<file path="config.mk">
export PLATFORM = ihp-sg13g2
export DESIGN_NAME = uart_rx_fifo_param
export DESIGN_NICKNAME = d
export VERILOG_FILES = /design/src/rtl/uart_rx_fifo_param.sv
export SDC_FILE = /design/constraint.sdc
export NUM_CORES = 1
export LEC_CHECK = 0
export BUFFER_PORTS_ARGS = -buffer_cell sg13g2_buf_2
export CORE_MARGIN = 20
export CORE_UTILIZATION = 61
export DETAILED_ROUTE_END_ITERATION = 16
export GPL_TIMING_DRIVEN = 0
export PLACE_DENSITY = 0.82
export SKIP_LAST_GASP = 1
export SYNTH_ARGS = -nofsm -noshare
export SYNTH_HDL_FRONTEND = slang
export SYNTH_SLANG_ARGS = --single-unit
</file>
<file path="constraint.sdc">
create_clock -name CLK -period 1.68 [get_ports CLK]
set_input_delay 0 -clock CLK [delete_from_list [all_inputs] [get_ports CLK]]
set_output_delay 0 -clock CLK [all_outputs]
set_load 0.05 [all_outputs]
</file>
<file path="src/rtl/uart_rx_fifo_param.sv">
`default_nettype none
// ============================================================================
// Module      : uart_rx_fifo_param
// Description : UART receiver (5-8 data bits, optional parity, 1/2 stop bits,
//               break detection) with 3-sample majority voting on a 16x baud
//               tick, feeding a first-word-fall-through FIFO of 2**FIFO_AW
//               entries. Each entry carries data plus per-byte error flags.
// Revision    : 1.0 - initial release
// ============================================================================
module uart_rx_fifo_param #(
  parameter int FIFO_AW     = 4,
  parameter int SYNC_STAGES = 2
) (
  input  logic               CLK,
  input  logic               aresetn,
  input  logic               baud_tick,
  input  logic               rx,
  input  logic [1:0]         cfg_data_bits,
  input  logic               cfg_parity_en,
  input  logic               cfg_odd,
  input  logic               cfg_two_stop,
  input  logic               rd_en,
  output logic [7:0]         rd_data,
  output logic               rd_parity_err,
  output logic               rd_framing_err,
  output logic               rd_break,
  output logic               empty,
  output logic               full,
  output logic [FIFO_AW:0]   level,
  input  logic [FIFO_AW:0]   threshold,
  output logic               thresh_hit,
  output logic               overflow,
  input  logic               clear_overflow
);

  localparam int                 c_DEPTH_N = 1 << FIFO_AW;
  localparam logic [FIFO_AW:0]   c_DEPTH   = (FIFO_AW+1)'(c_DEPTH_N);
  localparam logic [FIFO_AW:0]   c_LVL_ONE = (FIFO_AW+1)'(1);
  localparam logic [FIFO_AW-1:0] c_PTR_ONE = FIFO_AW'(1);

  localparam logic [2:0] c_IDLE     = 3'd0;
  localparam logic [2:0] c_START    = 3'd1;
  localparam logic [2:0] c_DATA     = 3'd2;
  localparam logic [2:0] c_PARITY   = 3'd3;
  localparam logic [2:0] c_STOP1    = 3'd4;
  localparam logic [2:0] c_STOP2    = 3'd5;
  localparam logic [2:0] c_BRK_WAIT = 3'd6;

  // ---------------------------------------------------------------- receiver
  logic [SYNC_STAGES-1:0] r_sync;
  logic [2:0]             r_state;
  logic [3:0]             r_cnt;
  logic                   r_s7, r_s8;
  logic [2:0]             r_bit_idx;
  logic [7:0]             r_shift;
  logic [1:0]             r_nbits;
  logic                   r_par_en, r_odd, r_two_stop;
  logic                   r_par_bit, r_perr, r_ferr;
  logic                   r_push;
  logic [10:0]            r_entry;   // {break, framing, parity, data[7:0]}

  logic w_rxs, w_bit, w_resolve, w_last_bit;

  assign w_rxs      = r_sync[SYNC_STAGES-1];
  // Third vote is the live sample taken at count 9.
  assign w_bit      = (r_s7 & r_s8) | (r_s7 & w_rxs) | (r_s8 & w_rxs);
  assign w_resolve  = baud_tick && (r_cnt == 4'd9);
  // Last data bit index is 4..7, which is exactly {1, cfg_data_bits}.
  assign w_last_bit = (r_bit_idx == {1'b1, r_nbits});

  // rx synchroniser, idles high so reset never looks like a start bit
  always_ff @(posedge CLK or negedge aresetn) begin
    if (!aresetn) r_sync <= '1;
    else          r_sync <= {r_sync[SYNC_STAGES-2:0], rx};
  end

  // Bit timing, majority sampling and frame state machine
  always_ff @(posedge CLK or negedge aresetn) begin
    if (!aresetn) begin
      r_state    <= c_IDLE;
      r_cnt      <= 4'd0;
      r_s7       <= 1'b1;
      r_s8       <= 1'b1;
      r_bit_idx  <= 3'd0;
      r_shift    <= 8'h00;
      r_nbits    <= 2'd0;
      r_par_en   <= 1'b0;
      r_odd      <= 1'b0;
      r_two_stop <= 1'b0;
      r_par_bit  <= 1'b0;
      r_perr     <= 1'b0;
      r_ferr     <= 1'b0;
      r_push     <= 1'b0;
      r_entry    <= 11'd0;
    end else begin
      r_push <= 1'b0;
      if (baud_tick && (r_state != c_IDLE)) begin
        r_cnt <= r_cnt + 4'd1;
        if (r_cnt == 4'd7) r_s7 <= w_rxs;
        if (r_cnt == 4'd8) r_s8 <= w_rxs;
      end
      case (r_state)
        c_IDLE: begin
          if (baud_tick && !w_rxs) begin
            r_cnt      <= 4'd0;
            r_state    <= c_START;
            r_nbits    <= cfg_data_bits;
            r_par_en   <= cfg_parity_en;
            r_odd      <= cfg_odd;
            r_two_stop <= cfg_two_stop;
            r_shift    <= 8'h00;
            r_bit_idx  <= 3'd0;
            r_par_bit  <= 1'b0;
            r_perr     <= 1'b0;
            r_ferr     <= 1'b0;
          end
        end
        c_START: begin
          if (w_resolve) r_state <= w_bit ? c_IDLE : c_DATA;
        end
        c_DATA: begin
          if (w_resolve) begin
            r_shift[r_bit_idx] <= w_bit;
            r_bit_idx          <= r_bit_idx + 3'd1;
            if (w_last_bit) r_state <= r_par_en ? c_PARITY : c_STOP1;
          end
        end
        c_PARITY: begin
          if (w_resolve) begin
            r_par_bit <= w_bit;
            r_perr    <= ((^r_shift) ^ w_bit) != r_odd;
            r_state   <= c_STOP1;
          end
        end
        c_STOP1: begin
          if (w_resolve) begin
            if (!w_bit && (r_shift == 8'h00) && !r_par_bit) begin
              // Line held low through the whole frame: report a break.
              r_push  <= 1'b1;
              r_entry <= {1'b1, 1'b1, 1'b0, 8'h00};
              r_state <= c_BRK_WAIT;
            end else if (r_two_stop) begin
              r_ferr  <= !w_bit;
              r_state <= c_STOP2;
            end else begin
              r_push  <= 1'b1;
              r_entry <= {1'b0, !w_bit, r_perr, r_shift};
              r_state <= c_IDLE;
            end
          end
        end
        c_STOP2: begin
          if (w_resolve) begin
            r_push  <= 1'b1;
            r_entry <= {1'b0, r_ferr | !w_bit, r_perr, r_shift};
            r_state <= c_IDLE;
          end
        end
        c_BRK_WAIT: begin
          if (w_rxs) r_state <= c_IDLE;
        end
        default: r_state <= c_IDLE;
      endcase
    end
  end

  // -------------------------------------------------------------------- FIFO
  logic [10:0]        r_mem [0:c_DEPTH_N-1];
  logic [FIFO_AW-1:0] r_wptr, r_rptr;
  logic [FIFO_AW:0]   r_level;
  logic               r_empty, r_full, r_ovf, r_thresh;
  logic               w_pop, w_wr, w_ovf_set;
  logic [FIFO_AW:0]   w_level_next;
  logic [10:0]        w_head;

  // A pop frees a slot in the same cycle, so a full FIFO still takes the push.
  assign w_pop     = rd_en && !r_empty;
  assign w_wr      = r_push && (!r_full || w_pop);
  assign w_ovf_set = r_push && r_full && !w_pop;

  // Occupancy after this cycle's accepted push/pop
  always_comb begin
    w_level_next = r_level;
    if (w_wr && !w_pop)      w_level_next = r_level + c_LVL_ONE;
    else if (!w_wr && w_pop) w_level_next = r_level - c_LVL_ONE;
  end

  // Entry storage; contents are don't-care until pointed at by valid level
  always_ff @(posedge CLK) begin
    if (w_wr) r_mem[r_wptr] <= r_entry;
  end

  // Pointers, registered status flags and sticky overflow
  always_ff @(posedge CLK or negedge aresetn) begin
    if (!aresetn) begin
      r_wptr   <= '0;
      r_rptr   <= '0;
      r_level  <= '0;
      r_empty  <= 1'b1;
      r_full   <= 1'b0;
      r_ovf    <= 1'b0;
      r_thresh <= 1'b0;
    end else begin
      if (w_wr)  r_wptr <= r_wptr + c_PTR_ONE;
      if (w_pop) r_rptr <= r_rptr + c_PTR_ONE;
      r_level  <= w_level_next;
      r_empty  <= (w_level_next == '0);
      r_full   <= (w_level_next == c_DEPTH);
      r_thresh <= (w_level_next >= threshold);
      if (w_ovf_set)           r_ovf <= 1'b1;
      else if (clear_overflow) r_ovf <= 1'b0;
    end
  end

  assign w_head         = r_mem[r_rptr];
  assign rd_data        = r_empty ? 8'h00 : w_head[7:0];
  assign rd_parity_err  = r_empty ? 1'b0  : w_head[8];
  assign rd_framing_err = r_empty ? 1'b0  : w_head[9];
  assign rd_break       = r_empty ? 1'b0  : w_head[10];
  assign empty          = r_empty;
  assign full           = r_full;
  assign level          = r_level;
  assign thresh_hit     = r_thresh;
  assign overflow       = r_ovf;

endmodule
`default_nettype wire

</file>
Yosys cells after proc, flatten, opt, wreduce, memory -nomap -nowiden --
Memory sizes are Yosys's and may differ from the RTL's. Index checks and enable logic that the tools add are counted.
Word-level totals: register bits 59, bits in writable memories 176, input bits 16, output and inout bits 20, word-level logic and storage cells 155, memories kept 1
Memory list:
- r_mem | words 16, bits a word 11, read ports 1, clocked after Yosys merged registers in 0, wr ports 1, line 168 | logic [10:0] r_mem [0:c_DEPTH_N-1];
Operators by class: add/sub/neg operators 6, $lt $le $gt $ge 3, eq/ne operators 23, multiplexer cells 54, bitwise logic cells 7, reduce and logical (&&, ||, !) cells 38
Operators by type and width (number):
- $mux 11 | 4
- $mux 3 | 13
- $mux 8 | 3
- $pmux 11 s2 | 1
- $pmux 3 s7 | 1
- $ne 2x2->1 const B | 10
- $mux 1 | 18
- $pmux 8 s2 | 1
- $add 4x1->4 const B | 3
- $logic_and 1x1->1 | 12
- $mux 4 | 3
- $mux 5 | 2
- $reduce_bool 2->1 | 5
- $eq 3x3->1 const B | 3
- $bwmux 8 | 1
- $eq 4x4->1 const B | 2
- $logic_not 8->1 | 1
- $pmux 1 s2 | 4
- $reduce_and 8->1 | 1
- $reduce_xor 8->1 | 1
- $logic_not 1->1 | 7
- $eq 3x2->1 const B | 2
- $pmux 3 s2 | 1
- $reduce_and 2->1 | 3
- other kinds (24) | 29

Depth between registers and ports, before layout --
Gate-level depths: netlist of the first run.
depth after elaboration 9, gate-level depth with buffers 11

Worst setup path before layout of the first run --
No wires, ideal clock.
kind reg2reg, from reg r_level[1], in the netlist level[1], to reg r_thresh, in the netlist thresh_hit, data arrival time 1.169 ns, data required time 1.552 ns, setup slack 0.383 ns, stages on the path, launching flop included 9, clock period less this slack 1.297 ns, path through dfrbpq_1 -> buf_8 -> nand2b_1 -> nor3_2 -> a22oi_1 -> xor2_1 -> o21ai_1 -> a21oi_1 -> o21ai_1
On the way: word-level cells in the longest chain between the ends 4, elaborated cells between the ends (all ways) 5
RTL lines:
- start, declared | line 170 | logic [FIFO_AW:0] r_level;
- start signal, assigned | line 206 | r_level <= w_level_next;
- $sub 5x1->5 | line 185 | else if (!w_wr && w_pop) w_level_next = r_level - c_LVL_ONE;
- $mux 5 | line 185
- $mux 5 * | line 184 | if (w_wr && !w_pop) w_level_next = r_level + c_LVL_ONE;
- $ge 5x5->1 * | line 209 | r_thresh <= (w_level_next >= threshold);
- end signal, assigned | line 209
- end, declared | line 171 | logic r_empty, r_full, r_ovf, r_thresh;
Mark *: on every way between the ends. The rest lies on a longest branch, timed or not. A chain may end at the register's enable or synchronous reset.

Final worst setup path of the first run --
from reg r_push, to mem r_mem[8][5]
On the way: word-level cells in the longest chain between the ends 3
RTL lines:
- start, declared | line 59 | logic r_push;
- start signal, assigned | line 93 | r_push <= 1'b0;
- start signal, assigned | line 96 | r_push <= 1'b0;
- start signal, assigned | line 139 | r_push <= 1'b1;
- $logic_and 1x1->1 | line 178 | assign w_wr = r_push && (!r_full || w_pop);
- $mux 1 | line 190 | if (w_wr) r_mem[r_wptr] <= r_entry;
- $mux 1 (not written as such) | line 190
- end, declared | line 168
Every way passes these cells.

==> results of run 1 <==
==> sequential cells by signal, summed over array words and instances (netlist names), 2 cells and up <==
| signal | cells |
|---|---|
| r_nbits | 2 |
| r_shift | 8 |
| r_mem | 176 |
| r_state | 3 |
| r_cnt | 4 |
| r_entry | 11 |
| r_wptr | 4 |
| r_bit_idx | 3 |
| r_sync | 2 |
| r_rptr | 4 |
| level | 5 |
==> power breakdown <==
part,switching [mW],internal (mW)
Combinational,1.39,2.08
Clock,1.62,3.24
Sequential,0.156,7.96
Total,3.16,13.3
==> what timing repair did <==
action,CTS,global route
endpoints found under the hold margin,11,0
setup endpoints to repair,107,124
setup buffers,0,7
gates resized for setup,47,13
pin swaps,0,1
hold buffers,12,0
==> through the flow <==
step	TNS (ns)	setup WS, ns
3_3_place_gp	0	0.1078
5_1_grt	-0.3421	-0.03771
4_1_cts	0	0.01280
3_5_place_dp	-8.927	-0.5422
6_report	0	0.06923
2_1_floorplan	0	0.3833
==> Yosys cell counts <==
cell	number	area (µm²)
dfrbpq_1	235	11510
mux2_1	195	3538
mux4_1	55	2096
buf_1	51	370.1
o21ai_1	46	417.3
nand2_1	33	239.5
nor2_1	25	181.4
inv_1	19	103.4
and2_1	17	154.2
xnor2_1	17	246.8
buf_2	16	145.2
a21oi_1	15	136.1
nand2b_1	13	117.9
nor2b_1	13	117.9
nand3_1	12	108.9
buf_4	11	159.7
nor3_1	10	90.72
xor2_1	8	116.1
a21o_1	7	88.91
nand4_1	5	54.43
nor3_2	5	81.65
or2_1	5	45.36
a21oi_2	4	58.06
nand3b_1	4	50.80
a22oi_1	3	32.55
buf_8	3	70.76
a221oi_1	2	29.03
and3_1	2	25.40
buf_16	2	90.72
nor2_2	2	21.77
and4_1	1	14.52
inv_2	1	7.258
inv_4	1	10.89
nand2_2	1	10.89
nor4_1	1	10.89
nor4_2	1	21.77
tiehi	1	7.258
==> routing by layer <==
metal,up-vias,wire (µm),global-route usage
Metal5,-,0,0
Metal1,3726,-,-
Metal4,0,1259,0.006183
Metal3,161,14930,0.1410
Metal2,3235,20040,0.2476
==> cell type report <==
class,instances,share of cell area
Multi-Input combinational cell,502,0.3277
Sequential cell,235,0.4647
Tie cell,176,0.05156
Buffer,82,0.03479
Inverter,21,0.004980
Timing Repair Buffer,110,0.04724
Clock buffer,42,0.06899
==> cell families after synthesis <==
kind of cell | synth area share
other cells | 0.0003526
simple gates | 0.06549
mux | 0.2737
xor+xnor | 0.01763
flops | 0.5593
compound gates | 0.03702
buf+inv | 0.04654
==> cells in the final DEF (no fill, tap or decap), types with 3 or more instances in the layout <==
cell type      count
buf_4             16
buf_2             60
buf_8             23
and2_1            17
inv_1             18
nand2_1           32
nor2_2             3
o21ai_1           46
a22oi_1            3
nand4_1            5
mux2_1           195
buf_16            35
a21o_1             7
nor2_1            24
xnor2_1           17
nand3b_1           4
nand3_1           12
buf_1             88
or2_1              5
nand2b_1          12
xor2_1             8
nor3_2             5
dlygate4sd3_1     12
a21oi_1           15
a21oi_2            4
dfrbpq_1         234
tiehi            176
mux4_1            55
nor2b_1           13
nor3_1            10
==> worst max-delay path by stage <==
stage / from / end / slack (ns) / cells after the start
6_report: r_push$_DFF_PN0_ / r_mem[8][5]$_DFFE_PP_ / 0.07 / 9
5_1_grt: r_push$_DFF_PN0_ / r_mem[8][8]$_DFFE_PP_ / -0.04 / 9
4_1_cts: r_rptr[1]$_DFFE_PN0P_ / rd_data[0] / 0.01 / 8
3_5_place_dp: r_rptr[0]$_DFFE_PN0P_ / rd_data[3] / -0.54 / 9
3_3_place_gp: r_rptr[0]$_DFFE_PN0P_ / rd_data[2] / 0.11 / 6
2_1_floorplan: level[1]$_DFF_PN0_ / thresh_hit$_DFF_PN0_ / 0.38 / 8
==> results.cfg, run 1 <==
[run_status]
outcome = finished clean

[cells_and_area]
final_core_util = 0.7606
syn2layout_area_growth_pct = 20.36
fill_cells = 1194
layout-drive-gt1-share = 0.1318
insertedDiodeCount = 0
regArea_um2 = 11510
multiInputGateArea_um2 = 8119
fin_cells = 1168
final_cell_area_um2 = 24780
nNetsFinal = 1183

[sta]
min_period_ns = 1.611
tightest_slew_ns = 0.3065
whs_ns = 0.07348
drv_fanout = 0
rsz0062_at_grt = yes
hold_viol = 0
fin_crit_sh = 0.9588
final.setup_skew_ns = 0.005085
setup_viol = 0
relSlewSlack = 0.8778
fmax_ghz = 0.6208
slew_violations = 0

[routing]
first_pass_iters = 4
detail_route.vias_per_cell = 6.098
drc = 0
routed_wl_um = 36230
first_iter_violations = 368
ant_nets = 0
detail_route.wl_per_cell_um = 31.02
vias = 7122

[synthesis]
synth.lib_cells_used.distinct = 37
synth_cells = 842
synth-seq-cells = 235
post_synth.cell_area_avg_um2 = 24.45
synth_area_um2 = 20580
seq_area_frac_synth = 0.5593
yosysWarnings = 1

[critical_path]
rr_endpoint = r_mem[8][5]$_DFFE_PP_
cp_common_cell = buf_1
crit_required_ns = 1.85
worstSetupPathType = reg2reg
path_buf_inv = 5
start_kind = register
worstPathMaxFanout = 8
cp-end-kind = register
slowest_stage = buf_1
crit_path_cell_trace = buf_16 > buf_2 > inv_2 > a21oi_2 > and2_1 > nand2_1 > buf_1 > buf_1 > mux2_1
reg2reg_from = r_push$_DFF_PN0_
r2r_cells = 9
r2r_setup_slack_ns = 0.07
slowest_delay_ns = 0.24
cp_top_family = buffers and inverters
arrival_ns = 1.78

[global_route]
grtUsageTotal = 0.09553
grt_pass1_wl_um = 55110
grt_pass1_vias = 7427
antenna_found_initial = 0
grt.overflow.total = 0
grt_max_degree = 9

[floorplanning]
pin_count = 36
well_tap_count = 0
die_h_um = 223.7
rows = 47
dieArea_um2 = 50040
start_util = 0.6319
die_x_um = 223.7
core_area_um2 = 32580

[placement]
globalplace.congestion = 0.4797
post-dp-hpwl_um = 27750
dp.cells = 1108
dpl-instance-area_um2 = 22570
io_buffers = 32

[power_and_ir_drop]
p_per_area_nw_per_um2 = 663.4
ir_drop_mv = 8.301
fin_total_pwr_mw = 16.44
leakagePower_nw = 686.8

[flow_run]
maxCapViolCount = 0

[clock_tree]
clock_latency_ns = 0.29
cts.sinks = 235
clockBufferDepth = 3
cts-buffers-inserted = 39
cts_tree = done
path_clk_slew_ns = 0.03
cts_root_buf = buf_8
cts_htree_levels = 3

[worst_hold_path]
hold_path_class = in2async
Power figures use the tool's default switching activity.
==> run 2: changes to the inputs <==
--- a/config.mk
+++ b/config.mk
@@ -6,11 +6,13 @@
 export NUM_CORES = 1
 export LEC_CHECK = 0
 export BUFFER_PORTS_ARGS = -buffer_cell sg13g2_buf_2
-export CORE_MARGIN = 20
-export CORE_UTILIZATION = 61
+export CELL_PAD_IN_SITES_DETAIL_PLACEMENT = 1
+export CELL_PAD_IN_SITES_GLOBAL_PLACEMENT = 1
+export CORE_MARGIN = 30
+export CORE_UTILIZATION = 53
 export DETAILED_ROUTE_END_ITERATION = 16
 export GPL_TIMING_DRIVEN = 0
-export PLACE_DENSITY = 0.82
+export PLACE_DENSITY_LB_ADDON = 0.1
 export SKIP_LAST_GASP = 1
 export SYNTH_ARGS = -nofsm -noshare
 export SYNTH_HDL_FRONTEND = slang
==> results.cfg, run 2 (synthesis results as in run 1) <==
[run_status]
outcome = finished clean

[global_route]
grtUsageTotal = 0.08230
grt.overflow.total = 0
grt_max_degree = 9
antenna_found_initial = 0
grt_pass1_vias = 7899
grt_pass1_wl_um = 61190

[sta]
fin_ws_ns = 0.1008
setup_viol = 0
tightest_slew_ns = 0.3337
whs_ns = 0.1757
fin_crit_sh = 0.9400
slew_violations = 0
fmax_ghz = 0.6332
min_period_ns = 1.579
drv_fanout = 0
final.setup_skew_ns = 0.005288
rsz0062_at_grt = no
hold_viol = 0
relSlewSlack = 0.8669

[critical_path]
startpoint = r_rptr[0]$_DFFE_PN0P_
start_kind = register
arrival_ns = 1.58
reg2reg_from = r_push$_DFF_PN0_
crit_required_ns = 1.68
worstPathMaxFanout = 8
cp-end-kind = primary output
worstSetupPathType = reg2out

[routing]
vias = 7088
routed_wl_um = 40850
first_pass_iters = 4
ant_nets = 0
drc = 0
first_iter_violations = 286
detail_route.wl_per_cell_um = 35.12
detail_route.vias_per_cell = 6.095

[cells_and_area]
syn2layout_area_growth_pct = 20.80
layout_common_cells = dfrbpq_1 (234), mux2_1 (195), tiehi (176)
final_core_util = 0.6428
layout_commonest_cell = dfrbpq_1
top_regs = r_mem x176, r_entry x11, r_shift x8
top_register = r_mem
largest_reg_flops = 176
insertedDiodeCount = 0
final_cell_area_um2 = 24870
layout-drive-gt1-share = 0.1410
nNetsFinal = 1178

[floorplanning]
start_util = 0.5321
pin_count = 36
die_h_um = 257.1
rows = 52
core_area_um2 = 38680
well_tap_count = 0
die_x_um = 257.1
dieArea_um2 = 66090

[placement]
dpl-instance-area_um2 = 22570
post-dp-hpwl_um = 31210
globalplace.congestion = 0.4714
dp_slack_ns = -0.6225
io_buffers = 32

[power_and_ir_drop]
leakagePower_nw = 942.9
power.switching_mw = 3.293
sw_frac_of_total = 0.1981
ir_drop_mv = 9.418
internal-power_mw = 13.32
p_seq_frac = 0.488
p_clk_frac = 0.296
combPwrFrac = 0.215
p_per_area_nw_per_um2 = 668.3

[clock_tree]
cts.sinks = 235
cts-buffers-inserted = 39
path_clk_slew_ns = 0.03
cts_root_buf = buf_8
cts_htree_levels = 3
cts_tree = done
clockBufferDepth = 3
clock_latency_ns = 0.29

[flow_run]
maxCapViolCount = 0

[worst_hold_path]
hold_path_class = in2reg
worstHoldStart = rx
run 2: cell count changes in the layout (fill, tap and decap cells not counted), sizes merged:
cell / change
buf: -5
run 2: worst paths after layout:
check                                    endpoint  depth (start not counted)  slack (ns)
max reg2reg                r_mem[13][0]$_DFFE_PP_                         10        0.11
max                                    rd_data[0]                          6        0.10
min reg2reg                   r_sync[1]$_DFF_PN1_                          0        0.20
min                           r_sync[0]$_DFF_PN1_                          3        0.18
min in group asynchronous   r_wptr[2]$_DFFE_PN0P_                          2        0.20
max in group asynchronous      r_cnt[2]$_DFF_PN0_                          5        0.55
run 2: metal layers:
metal   track usage  wire, µm  up-vias
Metal1            -         -     3715
Metal2       0.2070     23130     3312
Metal3       0.1281     17300       61
Metal4     0.002358       419        0
Metal5            0         0        -
run 2: metrics by stage:
step | TNS (ns) | cells | total power, mW
finish | 0 | 1163 | 16.62
global route | 0 | 1163 | 17.02
CTS | 0 | 1163 | 16.55
detailed placement | -17.03 | 1108 | 11.48
global placement | 0 | 1049 | 11.30
floorplan | 0 | 1017 | 10.74
run 2: area by class of cell:
type                    count  area [µm²]
plain buffers              81       870.9
clock buffers              42        1709
fillers                  2097       13820
inverters                  21       123.4
multi-input cells         502        8138
flip-flops and latches    235       11510
tie cells                 176        1277
repair buffers            106        1234
run 2: what timing repair did:
action,in CTS,in global routing
setup buffers,2,1
hold buffers,12,0
hold endpoints to repair,11,0
endpoints found under the setup margin,126,131
resized for setup,55,27
run 2: worst max-delay path: stages, from the launching register on:
cell and delay, ns:
dfrbpq_2 0.21, buf_1 0.20, buf_8 0.17, mux4_1 0.26, mux4_1 0.23, and2_1 0.09
buf_2 0.13
run 2: power by group through the flow:
stage / Sequential [mW] / Clock, mW / Combinational [mW]
after floorplan: 8.25 / 0 / 2.50
after global placement: 8.16 / 0 / 3.14
after detailed placement: 8.17 / 0 / 3.32
after CTS: 8.12 / 4.96 / 3.48
after global routing: 8.14 / 5.15 / 3.74
final: 8.12 / 4.93 / 3.58
